**src/rtl/sync_memory_module.sv**
```systemverilog
// Single-port synchronous RAM with req/ack handshake, programmable wait states and registered read data.
// Optional build macro MEM_CLEAR_EN adds a 'clear' input that zero-fills the whole array.
module sync_memory_module #(
   parameter int    DATA_WIDTH  = 8,
   parameter int    ADDR_WIDTH  = 4,
   parameter int    WAIT_STATES = 0,
   parameter string INIT_FILE   = ""
) (
   input  logic                  clk,
   input  logic                  rst_n,
`ifdef MEM_CLEAR_EN
   input  logic                  clear,
`endif
   input  logic                  req,
   input  logic                  we,
   input  logic [ADDR_WIDTH-1:0] address,
   input  logic [DATA_WIDTH-1:0] data_in,
   output logic [DATA_WIDTH-1:0] data_out,
   output logic                  ack,
   output logic                  busy
);

   localparam int DEPTH = 2 ** ADDR_WIDTH;

   localparam logic [2:0] IDLE   = 3'd0;
   localparam logic [2:0] WAIT   = 3'd1;
   localparam logic [2:0] ACCESS = 3'd2;
   localparam logic [2:0] DONE   = 3'd3;
`ifdef MEM_CLEAR_EN
   localparam logic [2:0] CLEAR  = 3'd4;
`endif

   logic [2:0]            state;
   logic [3:0]            cnt;
   logic [ADDR_WIDTH-1:0] addr_q;
   logic                  we_q;
   logic [DATA_WIDTH-1:0] data_q;
   logic [DATA_WIDTH-1:0] mem [DEPTH];

   logic                  mem_wr;
   logic [ADDR_WIDTH-1:0] mem_addr;
   logic [DATA_WIDTH-1:0] mem_data;

`ifdef MEM_CLEAR_EN
   logic [ADDR_WIDTH-1:0] clr_addr;
`endif

   // Write port is decoded from the current state, so an async reset aborts any pending write.
   always_comb begin
      mem_wr   = (state == ACCESS) && we_q;
      mem_addr = addr_q;
      mem_data = data_q;
`ifdef MEM_CLEAR_EN
      if (state == CLEAR) begin
         mem_wr   = 1'b1;
         mem_addr = clr_addr;
         mem_data = '0;
      end
`endif
   end

   always_ff @(posedge clk) begin
      if (mem_wr) begin
         mem[mem_addr] <= mem_data;
      end
   end

   always_ff @(posedge clk or negedge rst_n) begin
      if (!rst_n) begin
         state    <= IDLE;
         cnt      <= '0;
         addr_q   <= '0;
         we_q     <= 1'b0;
         data_q   <= '0;
         data_out <= '0;
         ack      <= 1'b0;
         busy     <= 1'b0;
`ifdef MEM_CLEAR_EN
         clr_addr <= '0;
`endif
      end else begin
         case (state)
            IDLE: begin
`ifdef MEM_CLEAR_EN
               if (clear) begin
                  busy     <= 1'b1;
                  clr_addr <= '0;
                  state    <= CLEAR;
               end else
`endif
               if (req) begin
                  addr_q <= address;
                  we_q   <= we;
                  data_q <= data_in;
                  busy   <= 1'b1;
                  cnt    <= 4'(WAIT_STATES);
                  state  <= (WAIT_STATES > 0) ? WAIT : ACCESS;
               end
            end
            WAIT: begin
               cnt <= cnt - 4'd1;
               if (cnt <= 4'd1) begin
                  state <= ACCESS;
               end
            end
            ACCESS: begin
               if (!we_q) begin
                  data_out <= mem[addr_q];
               end
               ack   <= 1'b1;
               state <= DONE;
            end
            DONE: begin
               ack   <= 1'b0;
               busy  <= 1'b0;
               state <= IDLE;
            end
`ifdef MEM_CLEAR_EN
            CLEAR: begin
               if (clr_addr == ADDR_WIDTH'(DEPTH - 1)) begin
                  ack   <= 1'b1;
                  state <= DONE;
               end else begin
                  clr_addr <= clr_addr + ADDR_WIDTH'(1);
               end
            end
`endif
            default: state <= IDLE;
         endcase
      end
   end

endmodule

```
**config.mk**
```make
export PLATFORM = asap7
export DESIGN_NAME = sync_memory_module
export DESIGN_NICKNAME = d
export VERILOG_FILES = /design/src/rtl/sync_memory_module.sv
export SDC_FILE = /design/constraint.sdc
export NUM_CORES = 1
export LEC_CHECK = 0
export BUFFER_PORTS_ARGS = -buffer_cell BUFx2_ASAP7_75t_R
export CAP_MARGIN = 0
export CELL_PAD_IN_SITES_DETAIL_PLACEMENT = 1
export CELL_PAD_IN_SITES_GLOBAL_PLACEMENT = 1
export CORE_UTILIZATION = 50
export CORNER = BC
export CTS_CLUSTER_SIZE = 10
export DETAILED_ROUTE_END_ITERATION = 7
export PLACE_DENSITY_LB_ADDON = 0.1
export SLEW_MARGIN = 20
export SYNTH_ARGS = -nofsm -noshare
export SYNTH_HDL_FRONTEND = slang
export SYNTH_SLANG_ARGS = --single-unit
```
**constraint.sdc**
```tcl
# times in ps, capacitances in fF
create_clock -name clk -period 210 [get_ports clk]
set_input_delay 42 -clock clk [delete_from_list [all_inputs] [get_ports clk]]
set_output_delay 42 -clock clk [all_outputs]
set_load 0.5 [all_outputs]
```
======== Word level (Yosys, flattened, before mapping) ========
Memory sizes are Yosys's and may differ from the RTL's. A register that Yosys moved wholly into a read port is not among the register bits.
Index checks and enable logic that the tools add are counted.
word-level totals
  word-level logic and storage cells ...... 37
  memories kept ........................... 1
  input port bits ......................... 16
  output and inout bits ................... 10
  bits in registers ....................... 22
  bits in writable memories ............... 128
memories
  memory  words  width  read ports  clocked after Yosys merged registers in  wr ports  line  text
  mem     16     8      1           1                                        1         38    logic [DATA_WIDTH-1:0] mem [DEPTH];
operators by class
  reduce and logical (&&, ||, !) cells .... 11
  bitwise logic cells ..................... 1
  $lt $le $gt $ge ......................... 1
  multiplexer cells ....................... 10
  eq/ne operators ......................... 5
  $add $sub $neg .......................... 1
operators by type and width
  kind                 count
  $reduce_and 2->1     5
  $pmux 3 s3           1
  $pmux 4 s2           1
  $eq 3x2->1 const B   2
  $mux 3               2
  $reduce_bool 2->1    3
  $le 4x1->1 const B   1
  $mux 4               1
  $ne 2x2->1 const B   2
  $pmux 1 s2           2
  $sub 4x1->4 const B  1
  $eq 3x1->1 const B   1
  $logic_not 3->1      1
  $mux 1               3
  $logic_and 1x1->1    1
  $logic_not 1->1      1
  $not 1->1            1

======== Logic depth before layout (Yosys ltp) ========
Gate-level depths: netlist of the first run.
  depth in word-level cells ............... 4
  mapped depth ............................ 7
  mapped depth without buffers ............ 5

======== Least setup slack after synthesis of the first run ========
OpenSTA, ideal clock, no wires.
  path kind ............................... register to register
  start point ............................. register state[0]
  end point ............................... memory mem[7][6]
  buffers on the path ..................... 2
  stages on the path, launching flop included .. 8
  arrival ................................. 182.0 ps
  slack ................................... 12.9 ps
  clock period less this slack ............ 197.1 ps
  library setup time ...................... 15.1 ps
  data required time ...................... 194.9 ps
  cells stage by stage .................... DFFASRHQNx1 > INVx2 > OR5x1 > BUFx3 > OR2x2 > BUFx6f > NAND2x1 > OA21x2
on the way
  word-level cells in the longest chain between the ends .. 4
ends and longest elaborated chain
  item                          line  text
  start, declared               33    logic [2:0] state;
  start signal, assigned        97    state <= (WAIT_STATES > 0) ? WAIT : ACCESS;
  $eq 3x2->1                    50    mem_wr = (state == ACCESS) && we_q;
  $logic_and 1x1->1             50
  $mux 1                        63    if (mem_wr) begin
  $mux 1 (not written as such)  64    mem[mem_addr] <= mem_data;
  end, declared                 38
Every way passes these cells.

==> summary.md, run 1 <==
| Metric | Value |
|---|---|
| DP Area | `115 um^2` |
| Largest net degree at the start of global routing | `50` |
| H-tree depth | `4` |
| Post-synthesis cell count | `811` |
| TNS Setup | `0 ps` |
| Seq/Total Area, Yosys | `0.445` |
| ANT nets after route | `0` |
| Vias in the first global route | `6983` |
| PortBufs | `25` |
| Most common cell after layout, fill and taps aside | `DFFHQNx1` |
| DP HPWL | `1780 um` |
| Non-Filler Instances | `1016` |
| Core ar. | `214 um^2` |
| VDD IR max | `0.0108 V` |
| Design Area, Final | `122 um^2` |
| Max_cap viols | `0` |
| Area leader, netlist | `DFFHQNx1` |
| First-pass GRT wire length | `3790 um` |
| Fin util | `0.571` |
| Setup Viol. Count Final | `0` |
| Max Fclk | `4850 MHz` |
| Register bit count reported by yosys | `157` |
| DR vias | `7434` |
| Grt total ovfl | `0` |
| Reg2reg setup slack | `4 ps` |
| Crit Path Max Fanout | `18` |
| Worst r2r dst | `data_out[6]` |
| Hold Path End | `data_q[3]` |
| Hold-critical path depth | `3` |
| Clk sinks | `157` |
| Global Route Usage Sum | `0.108` |
| CTS tree | `done` |
| Nets | `911` |
| Part of the power in combinational logic | `0.428` |
| Net Sw Power | `2160 uW` |
| Top delay family on crit path | `compound AO/OA/AOI/OAI gates` |
| Effective utilization at floorplan | `0.507` |
| Die ar. | `280 um^2` |
| Hold crit path type | `in2reg` |
| Layout area overhead | `12.7%` |
| Int Power | `3810 uW` |
| Worst-skew pair later-pin latency | `63 ps` |
| Hold_sp | `data_in[3]` |
| Final min period | `206 ps` |
| Yosys warns | `1` |
| Crit path DAT | `253 ps` |
| Number of buffers created by CTS | `17` |
| Starting DRT DRC Count | `168` |
| Post-Syn Area | `108 um^2` |
| FF-to-FF path depth | `8` |
| Root buffer cell | `BUFx4` |
| RD Place Congestion | `0.579` |
| Final count of hold timing violations | `0` |
| Area contributors post-synth | `DFFHQNx1 (34%), DFFASRHQNx1 (10%), AOI21x1 (9.1%), NAND2x1 (9.1%), OA21x2 (6.4%)` |
| Type of destination of the critical path | `register` |
| Required time worst endpoint | `257 ps` |
| Leak | `0.0784 uW` |
| Max Clock Skew | `4.58 ps` |
| Buf/Inv on CP | `3` |
| Fill cells | `1481` |
| Area share of the largest cell type after synthesis | `0.344` |
| Synth cell types | `28` |
| Mean Syn Cell Area | `0.134 um^2` |
| Min Hold Slack | `3.15 ps` |
| CP startpoint kind | `register` |
| I/O Pins | `26` |
| N_diodes | `0` |
| Share of post-route cells with drive strength above 1 | `0.376` |
| Wirelength per Cell | `2.41 um` |
| Period utilization | `0.981` |
| Width of the die | `16.7 um` |
| Maximum clock path buffer count | `2` |
| Reg clk slew, reported paths | `14 ps` |
| Die Y-Extent | `16.7 um` |
| Switching Fraction | `0.362` |
| Crit path top cell by count | `OA21x2` |
| Status | `finished, final reports clean` |
| Total Wirelength | `2450 um` |
| Cell Pwr Density | `48900 mW/mm^2` |
| Clk network pwr share | `0.173` |
| Worst-margin pin slew | `107 ps` |
| Vias per cell | `7.32` |
| Crit Path Category | `reg2reg` |
| Reg power frac | `0.399` |
| Post-Place Cells | `961` |
| Drt pass-1 iters | `5` |
| RSZ-0062 raised after global routing | `false` |
| Row cnt | `54` |
| Slowest CP cell | `DFFASRHQNx1` |
| CP cell instances | `BUFx3 -> BUFx6f -> BUFx12f -> NAND2x1 -> OA211x2 -> OA21x2 -> AO21x1 -> OA21x2` |
| Most frequent cells in the layout | `DFFHQNx1 (128), NAND2x1 (106), AOI21x1 (85)` |
| CP max stage delay | `50 ps` |
| Pins Over Slew Limit | `0` |
| CP Depth | `8` |
| RR Startpoint | `addr_q[1]` |
| Rel. slew slack | `0.667` |
| Residual DRC | `0` |
kinds of logic (layout without fill, tap and decap cells):
family / after synthesis / in the layout / synth area share
flops: 157 / 157 / 0.445
buf+inv: 125 / 194 / 0.0740
simple gates: 278 / 278 / 0.230
xor+xnor: 1 / 1 / 0.00148
other cells: 1 / 29 / 0.000403
compound gates: 249 / 249 / 0.249
registers in the layout, indices dropped and copies added, names as in the netlist, 2 cells and up:
signal and cells:
data_q 8, data_out 8, cnt 4, addr_q 4, mem 128, state 2
worst reg2reg max path, delay by kind of cell, from the launching register on:
kind,cells,stage delay (ps)
simple gates,1,14
compound gates,4,69
buf+inv,3,59
flops,1,50
cells in the mapped netlist:
cell type and n:
DFFASRHQNx1 29, NAND2x2 4, NOR2x1 26, BUFx6f 6, AO33x2 7, OA211x2 41
XOR2x2 1, OR5x1 3, OR4x1 8, NAND2x1 113, AOI211x1 1, INVx1 64
OR2x2 13, AND2x2 65, AND3x1 31, OR3x1 11, BUFx3 14, OA21x2 68
AND5x1 1, BUFx4f 4, DFFHQNx1 128, BUFx2 35, OAI21x1 1, TIEHIx1 1
NOR2x2 3, AO21x1 46, AOI21x1 85, INVx2 2
power groups by stage:
stage / Clock, uW / Combinational (uW) / Sequential (uW)
3_3_place_gp: 0 / 2430 / 2410
3_5_place_dp: 0 / 2460 / 2420
5_1_grt: 1080 / 2670 / 2410
2_1_floorplan: 0 / 2070 / 2360
4_1_cts: 1040 / 2470 / 2390
6_report: 1030 / 2560 / 2380
through the flow:
step                total power [uW]  setup WS [ps]
floorplan                       4420           12.9
global placement                4840           3.22
detailed placement              4880           4.17
CTS                             5890          0.830
global route                    6150          0.326
finish                          5970           4.03
metal layers:
layer / track usage / vias up / wire, um
M3: 0.213 / 308 / 1200
M2: 0.262 / 4246 / 1020
M4: 0.0221 / 41 / 158
M7: 0 / - / 0
M5: 0.0281 / 0 / 66
M6: 0 / 0 / 0
M1: - / 2839 / -
worst max path at each step:
stage | start | endpoint | slack [ps]
3_3_place_gp | addr_q[2] | data_out[6] | 3
3_5_place_dp | addr_q[1] | mem[15][2] | 4
5_1_grt | addr_q[1] | data_out[6] | 0.3
6_report | addr_q[1] | data_out[6] | 4
4_1_cts | addr_q[2] | data_out[6] | 0.8
2_1_floorplan | state[0] | mem[7][6] | 13
repair_timing:
item	in CTS	in global routing
hold buffers	15	3
hold endpoints to repair	42	3
gates resized for setup	0	9
setup endpoints to repair	0	8
setup buffers	0	4
cell type report:
class	count	area, um^2	area share
clock buffer	21	4.02	0.0329
clock inverter	11	0.977	0.00799
inverter	66	2.93	0.0240
multi-input combinational	528	52.7	0.431
sequential	157	48.3	0.395
tap	108	3.15	0.0258
tie	29	1.27	0.0104
timing repair buffer	96	8.88	0.0726
Note: power is estimated with default switching activity, not from simulation.
==> run 2, diff against run 1 <==
--- a/config.mk
+++ b/config.mk
@@ -9,7 +9,7 @@
 export CAP_MARGIN = 0
 export CELL_PAD_IN_SITES_DETAIL_PLACEMENT = 1
 export CELL_PAD_IN_SITES_GLOBAL_PLACEMENT = 1
-export CORE_UTILIZATION = 50
+export CORE_UTILIZATION = 54
 export CORNER = BC
 export CTS_CLUSTER_SIZE = 10
 export DETAILED_ROUTE_END_ITERATION = 7
==> constraint.sdc (replaced) <==
# times in ps, capacitances in fF
create_clock -name clk -period 246 [get_ports clk]
set_input_delay 49.2 -clock clk [delete_from_list [all_inputs] [get_ports clk]]
set_output_delay 49.2 -clock clk [all_outputs]
set_load 0.5 [all_outputs]
==> run 2 against run 1 <==
  * Global-route usage increased by 0.65 points
  * Total power decreased by 16%
  * Sequential power down 8.8%
  * Maximum frequency shrank 13%
  * Non-clock buffer count shrank 41
  * Critical path type unchanged
  * Largest cell class unchanged
==> summary.md, run 2 (synthesized netlist as in run 1, its figures left out) <==
| Metric | Value |
|---|---|
| Residual DRC | `0 (unchanged)` |
| Crit path DAT | `294 ps (was 253 ps)` |
| Nets | `870 (was 911)` |
| Hold-critical path depth | `3 (unchanged)` |
| CP startpoint kind | `register (unchanged)` |
| FF-to-FF path depth | `6 (was 8)` |
| Leak | `0.0734 uW (was 0.0784 uW)` |
| Period utilization | `0.965 (was 0.981)` |
| Non-Filler Instances | `971 (was 1016)` |
| CTS tree | `done (unchanged)` |
| Hold_sp | `req (was data_in[3])` |
| Hold Path End | `cnt[0] (was data_q[3])` |
| Share of post-route cells with drive strength above 1 | `0.337 (was 0.376)` |
| Hold crit path type | `in2reg (unchanged)` |
| Starting DRT DRC Count | `134 (was 168)` |
| DR vias | `7194 (was 7434)` |
| Net Sw Power | `1790 uW (was 2160 uW)` |
| Row cnt | `52 (was 54)` |
| Seq. cell area | `48.3 um^2 (unchanged)` |
| Die Y-Extent | `16.2 um (was 16.7 um)` |
| Max_cap viols | `0 (unchanged)` |
| Switching Fraction | `0.359 (was 0.362)` |
| H-tree depth | `4 (unchanged)` |
| Reg2reg setup slack | `9 ps (was 4 ps)` |
| Rel. slew slack | `0.538 (was 0.667)` |
| Root buffer cell | `BUFx4 (unchanged)` |
| Post-Place Cells | `925 (was 961)` |
| TNS Setup | `0 ps (unchanged)` |
| Largest net degree at the start of global routing | `54 (was 50)` |
| Required time worst endpoint | `303 ps (was 257 ps)` |
| Most common cell after layout, fill and taps aside | `DFFHQNx1 (unchanged)` |
| First-pass GRT wire length | `3750 um (was 3790 um)` |
| RSZ-0062 raised after global routing | `false (unchanged)` |
| Final min period | `237 ps (was 206 ps)` |
| DP Area | `111 um^2 (was 115 um^2)` |
| Pins Over Slew Limit | `0 (unchanged)` |
| PortBufs | `25 (unchanged)` |
| Width of the die | `16.2 um (was 16.7 um)` |
| CP cell instances | `INVx2 -> BUFx6f -> NAND2x1 -> AO33x2 -> OR4x1 -> OA21x2 (was BUFx3 -> BUFx6f -> BUFx12f -> NAND2x1 -> OA211x2 -> OA21x2 -> AO21x1 -> OA21x2)` |
| Post-CTS Setup Bufs | `0 (unchanged)` |
| Effective utilization at floorplan | `0.546 (was 0.507)` |
| Total Wirelength | `2420 um (was 2450 um)` |
| Int Power | `3210 uW (was 3810 uW)` |
| I/O Pins | `26 (unchanged)` |
| Design Area, Final | `118 um^2 (was 122 um^2)` |
| Layout area overhead | `8.45% (was 12.7%)` |
| Maximum clock path buffer count | `2 (unchanged)` |
| Clk sinks | `157 (unchanged)` |
| Vias per cell | `7.41 (was 7.32)` |
| RR Startpoint | `addr_q[1] (unchanged)` |
| Part of the power in combinational logic | `0.373 (was 0.428)` |
| VDD IR max | `0.0142 V (was 0.0108 V)` |
| Fin util | `0.592 (was 0.571)` |
| Max Clock Skew | `5.60 ps (was 4.58 ps)` |
| Status | `finished, final reports clean (unchanged)` |
| Worst-skew pair later-pin latency | `64 ps (was 63 ps)` |
| Reg clk slew, reported paths | `15 ps (was 14 ps)` |
| Clk network pwr share | `0.193 (was 0.173)` |
| Number of buffers created by CTS | `17 (unchanged)` |
| Worst-margin pin slew | `148 ps (was 107 ps)` |
| Core ar. | `199 um^2 (was 214 um^2)` |
| Global Route Usage Sum | `0.114 (was 0.108)` |
| Vias in the first global route | `6913 (was 6983)` |
| Max Fclk | `4210 MHz (was 4850 MHz)` |
| Drt pass-1 iters | `4 (was 5)` |
| DP HPWL | `1650 um (was 1780 um)` |
| Largest regs | `mem (128), data_out (8), data_q (8) (unchanged)` |
| Area of the multi-input gates | `52.1 um^2 (was 52.7 um^2)` |
| Wirelength per Cell | `2.49 um (was 2.41 um)` |
| Fill cells | `1388 (was 1481)` |
| ANT nets after route | `0 (unchanged)` |
| Largest Register | `mem (unchanged)` |
| Reg power frac | `0.434 (was 0.399)` |
| Die ar. | `262 um^2 (was 280 um^2)` |
| RD Place Congestion | `0.558 (was 0.579)` |
| Crit Path Category | `reg2reg (unchanged)` |
| Slowest CP cell | `DFFASRHQNx1 (unchanged)` |
| N_diodes | `0 (unchanged)` |
| Most frequent cells in the layout | `DFFHQNx1 (128), NAND2x1 (113), AOI21x1 (85) (was DFFHQNx1 (128), NAND2x1 (106), AOI21x1 (85))` |
| Setup Viol. Count Final | `0 (unchanged)` |
| Cell Pwr Density | `42500 mW/mm^2 (was 48900 mW/mm^2)` |
| Max FFs per register | `128 (unchanged)` |
| Final count of hold timing violations | `0 (unchanged)` |
| Crit Path Max Fanout | `49 (was 18)` |
| Type of destination of the critical path | `register (unchanged)` |
| Worst r2r dst | `data_out[7] (was data_out[6])` |
| CP max stage delay | `61 ps (was 50 ps)` |
| Grt total ovfl | `0 (unchanged)` |
==> run 2: cell count changes in the layout (fill, tap and decap cells not counted), sizes merged <==
cell,change
BUF,-37
INV,-4
==> run 2: through the flow <==
step / hold slack [ps] / setup slack (ps) / power, uW
2_1_floorplan: 32.3 / 48.9 / 3780
5_1_grt: 4.40 / 16.6 / 5140
3_3_place_gp: 35.2 / 32.4 / 4010
4_1_cts: 1.14 / 26.6 / 4990
3_5_place_dp: 35.6 / 28.8 / 4040
6_report: 6.24 / 8.71 / 5000
==> run 2: repair_timing <==
action                                  4_1_cts  5_1_grt
endpoints found under the setup margin        0        0
resized for setup                             0        0
hold buffers                                 13        1
endpoints found under the hold margin        13        1
==> run 2: how the worst max path moves through the flow <==
| stage | from | endpoint | slack (ps) |
|---|---|---|---|
| 4_1_cts | addr_q[0] | data_out[6] | 27 |
| 2_1_floorplan | state[0] | mem[7][6] | 49 |
| 5_1_grt | addr_q[1] | data_out[7] | 17 |
| 3_3_place_gp | addr_q[0] | data_out[6] | 32 |
| 6_report | addr_q[1] | data_out[7] | 9 |
| 3_5_place_dp | addr_q[1] | mem[5][6] | 29 |
==> run 2: final cells by class <==
cell class | count | share of cell area
multi-input cells | 528 | 0.443
clock buffers | 25 | 0.0423
flip-flops and latches | 157 | 0.411
inverters | 66 | 0.0249
well taps | 104 | 0.0258
clock inverters | 7 | 0.00483
tie cells | 29 | 0.0108
repair buffers | 55 | 0.0380
==> run 2: worst max-delay path, delay by kind of cell (launching register included) <==
kind | cells | cell delay, ps
flops | 1 | 61
compound gates | 2 | 51
simple gates | 2 | 43
buf+inv | 2 | 36
==> run 2: routing by layer <==
| metal | routed length, um | global-route usage |
|---|---|---|
| M4 | 175 | 0.0251 |
| M5 | 37 | 0.0234 |
| M3 | 1220 | 0.232 |
| M6 | 0 | 0 |
| M7 | 0 | 0 |
| M2 | 989 | 0.275 |
==> run 2: power groups by stage <==
stage	clock network (uW)	logic, uW	registers [uW]
floorplan	0	1760	2010
global placement	0	1820	2190
detailed placement	0	1850	2190
CTS	969	1860	2170
global route	999	1940	2190
finish	966	1870	2170
==> run 3, diff against run 2 <==
--- a/config.mk
+++ b/config.mk
@@ -5,12 +5,14 @@
 export SDC_FILE = /design/constraint.sdc
 export NUM_CORES = 1
 export LEC_CHECK = 0
-export BUFFER_PORTS_ARGS = -buffer_cell BUFx2_ASAP7_75t_R
+export ABC_AREA = 1
+export BUFFER_PORTS_ARGS = -buffer_cell BUFx3_ASAP7_75t_R
 export CAP_MARGIN = 0
 export CELL_PAD_IN_SITES_DETAIL_PLACEMENT = 1
 export CELL_PAD_IN_SITES_GLOBAL_PLACEMENT = 1
-export CORE_UTILIZATION = 54
+export CORE_UTILIZATION = 56
 export CORNER = BC
+export CTS_BUF_LIST = BUFx4_ASAP7_75t_R BUFx8_ASAP7_75t_R
 export CTS_CLUSTER_SIZE = 10
 export DETAILED_ROUTE_END_ITERATION = 7
 export PLACE_DENSITY_LB_ADDON = 0.1
==> run 3 against run 2 <==
  * Final cell count is 2.9% higher
  * Clock power down 19%
  * Clock skew decreased by 0.67 ps
  * Total power down 1.3%
  * Worst setup slack better by 7.5 ps
  * Critical endpoint is now data_out[4]
  * Largest power group is now combinational logic
==> summary.md, run 3 <==
| Metric | Value |
|---|---|
| Crit Path Max Fanout | `24 (was 49)` |
| Reg power frac | `0.379 (was 0.434)` |
| Hold crit path type | `in2async (was in2reg)` |
| Setup WS pre-CTS | `20.7 ps (was 28.8 ps)` |
| Number of buffers created by CTS | `17 (unchanged)` |
| Status | `finished, final reports clean (unchanged)` |
| RR Startpoint | `addr_q[1] (unchanged)` |
| Rel. slew slack | `0.671 (was 0.538)` |
| DR vias | `7118 (was 7194)` |
| N_diodes | `0 (unchanged)` |
| Worst-skew pair later-pin latency | `60 ps (was 64 ps)` |
| Clk sinks | `157 (unchanged)` |
| Maximum clock path buffer count | `2 (unchanged)` |
| Global Route Usage Sum | `0.107 (was 0.114)` |
| Largest Register | `mem (unchanged)` |
| Final count of hold timing violations | `0 (unchanged)` |
| CTS tree | `done (unchanged)` |
| M2 WL | `937 um (was 989 um)` |
| TNS Setup | `0 ps (unchanged)` |
| M4 Wirelength | `122 um (was 175 um)` |
| Layout area overhead | `7.35% (was 8.45%)` |
| Die ar. | `262 um^2 (about the same)` |
| Register bit count reported by yosys | `157 (unchanged)` |
| Post-Syn Area | `112 um^2 (was 108 um^2)` |
| Clk network pwr share | `0.160 (was 0.193)` |
| DP HPWL | `1550 um (was 1650 um)` |
| RSZ-0062 raised after global routing | `false (unchanged)` |
| Cell Pwr Density | `40900 mW/mm^2 (was 42500 mW/mm^2)` |
| CP startpoint kind | `register (unchanged)` |
| Largest regs | `mem (128), data_out (8), data_q (8) (unchanged)` |
| Period utilization | `0.934 (was 0.965)` |
| Prevailing post-synth register cell | `DFFHQNx1 (unchanged)` |
| Int Power | `2860 uW (was 3210 uW)` |
| Vias per cell | `7.13 (was 7.41)` |
| Async set-reset flop share out of synthesis | `0.185 (unchanged)` |
| ANT nets after route | `0 (unchanged)` |
| Nets | `898 (was 870)` |
| Width of the die | `16.2 um (about the same)` |
| Area contributors post-synth | `DFFHQNx1 (33%), NOR2x1 (12%), DFFASRHQNx1 (9.8%), OA21x2 (8.7%), NAND2x1 (8.6%) (was DFFHQNx1 (34%), DFFASRHQNx1 (10%), AOI21x1 (9.1%), NAND2x1 (9.1%), OA21x2 (6.4%))` |
| Area share of the largest cell type after synthesis | `0.332 (was 0.344)` |
| Final WS setup | `16.2 ps (was 8.71 ps)` |
| Top cells by count, synth | `NOR2x1 (153), DFFHQNx1 (128), NAND2x1 (110), OA21x2 (96), INVx1 (62) (was DFFHQNx1 (128), NAND2x1 (113), AOI21x1 (85), OA21x2 (68), AND2x2 (65))` |
| Final min period | `230 ps (was 237 ps)` |
| Wirelength per Cell | `2.25 um (was 2.49 um)` |
| Die Y-Extent | `16.2 um (about the same)` |
| Starting DRT DRC Count | `147 (was 134)` |
| Max FFs per register | `128 (unchanged)` |
| CP Launch Point | `addr_q[1] (unchanged)` |
| H-tree depth | `4 (unchanged)` |
| Grt total ovfl | `0 (unchanged)` |
| Seq/Total Area, Yosys | `0.430 (was 0.445)` |
| Area leader, netlist | `DFFHQNx1 (unchanged)` |
| Worst-margin pin slew | `105 ps (was 148 ps)` |
| Crit path DAT | `273 ps (was 294 ps)` |
| Most frequent cells in the layout | `NOR2x1 (153), DFFHQNx1 (128), NAND2x1 (110) (was DFFHQNx1 (128), NAND2x1 (113), AOI21x1 (85))` |
| Mean Syn Cell Area | `0.134 um^2 (about the same)` |
| Largest net degree at the start of global routing | `35 (was 54)` |
| Count leader, synth | `NOR2x1 (was DFFHQNx1)` |
| Setup Viol. Count Final | `0 (unchanged)` |
| Root buffer cell | `BUFx4 (unchanged)` |
| Max_cap viols | `0 (unchanged)` |
| Vias in the first global route | `6803 (was 6913)` |
| Effective utilization at floorplan | `0.568 (was 0.546)` |
| Max Clock Skew | `4.93 ps (was 5.60 ps)` |
| Fill cells | `1409 (was 1388)` |
| Share of post-route cells with drive strength above 1 | `0.238 (was 0.337)` |
| I/O Pins | `26 (unchanged)` |
| PortBufs | `25 (unchanged)` |
| VDD IR max | `0.0121 V (was 0.0142 V)` |
| Drt pass-1 iters | `4 (unchanged)` |
| Synth cell types | `27 (was 28)` |
| RD Place Congestion | `0.569 (was 0.558)` |
| Net Sw Power | `2080 uW (was 1790 uW)` |
| Reg clk slew, reported paths | `15 ps (about the same)` |
| Core ar. | `198 um^2 (was 199 um^2)` |
| Switching Fraction | `0.421 (was 0.359)` |
| Yosys warns | `1 (unchanged)` |
| Part of the power in combinational logic | `0.462 (was 0.373)` |
| Residual DRC | `0 (unchanged)` |
| M3 Wirelength | `1150 um (was 1220 um)` |
| Pins Over Slew Limit | `0 (unchanged)` |
| First-pass GRT wire length | `3580 um (was 3750 um)` |
| Row cnt | `52 (unchanged)` |
| Leak | `0.0697 uW (was 0.0734 uW)` |
| Max Fclk | `4350 MHz (was 4210 MHz)` |
| Total Wirelength | `2250 um (was 2420 um)` |
| Type of destination of the critical path | `register (unchanged)` |
| Post-synthesis cell count | `838 (was 811)` |
| Required time worst endpoint | `290 ps (was 303 ps)` |
| Post-CTS Resized | `0 (unchanged)` |
| Most common cell after layout, fill and taps aside | `NOR2x1 (was DFFHQNx1)` |
| Crit Path Category | `reg2reg (unchanged)` |
run 3: area by class of cell:
cell class	instances	area (um^2)	share of cell area
Tap cell	104	3.03	0.0251
Clock buffer	21	3.46	0.0286
Sequential cell	157	48.3	0.400
Inverter	68	3.11	0.0257
Tie cell	29	1.27	0.0105
Timing Repair Buffer	52	4.46	0.0369
Clock inverter	11	1.06	0.00881
Multi-Input combinational cell	557	56.0	0.464
run 3: metrics by stage:
step	cell area (um^2)	hold slack, ps	power (uW)	utilization	cells
4_1_cts	120	0.515	4930	0.608	993
5_1_grt	121	5.62	5090	0.610	999
3_5_place_dp	115	45.7	4160	0.582	953
3_3_place_gp	115	45.3	4130	0.582	953
2_1_floorplan	114	32.3	3900	-	866
6_report	121	6.32	4930	0.610	999
run 3: path summary, 6_finish.rpt:
kind                          endpoint  slack (ps)  cells after the start
setup / recovery           data_out[4]          16                      6
max in group asynchronous    data_q[7]         218                      2
hold reg to reg             mem[15][1]          46                      2
setup reg to reg           data_out[4]          16                      6
min in group clk              state[1]           9                      2
hold / removal               data_q[0]           6                      2
run 3: per-layer routing:
layer | up-vias | GRT usage | share of wire
M7 | - | 0 | 0
M6 | 0 | 0 | 0
M5 | 0 | 0.0216 | 0.017
M4 | 49 | 0.0199 | 0.054
M3 | 233 | 0.224 | 0.51
M2 | 4085 | 0.256 | 0.42
M1 | 2751 | - | -
run 3: worst max-delay path: stages (launching register included):
cell         delay, ps
DFFASRHQNx1         70
INVx3               16
BUFx3               42
OAI21x1             21
AOI21x1             14
NOR3x1              18
AOI21x1             11
run 3: timing repair:
action	CTS	global route
hold endpoints to repair	36	6
hold buffers	8	6
setup buffers	0	0
run 3: kinds of logic after synthesis:
kind of cell	Yosys count	synth area share
other	1	0.000389
flip-flops	157	0.430
buffers and inverters	123	0.0718
AND/OR/NAND/NOR	301	0.254
AO/OA/AOI/OAI	256	0.244
run 3: power groups by stage:
stage               combinational [uW]  clock, uW  sequential, uW
floorplan                         2100          0            1790
global placement                  2230          0            1890
detailed placement                2260          0            1900
CTS                               2270        788            1870
global route                      2380        815            1890
finish                            2280        787            1870
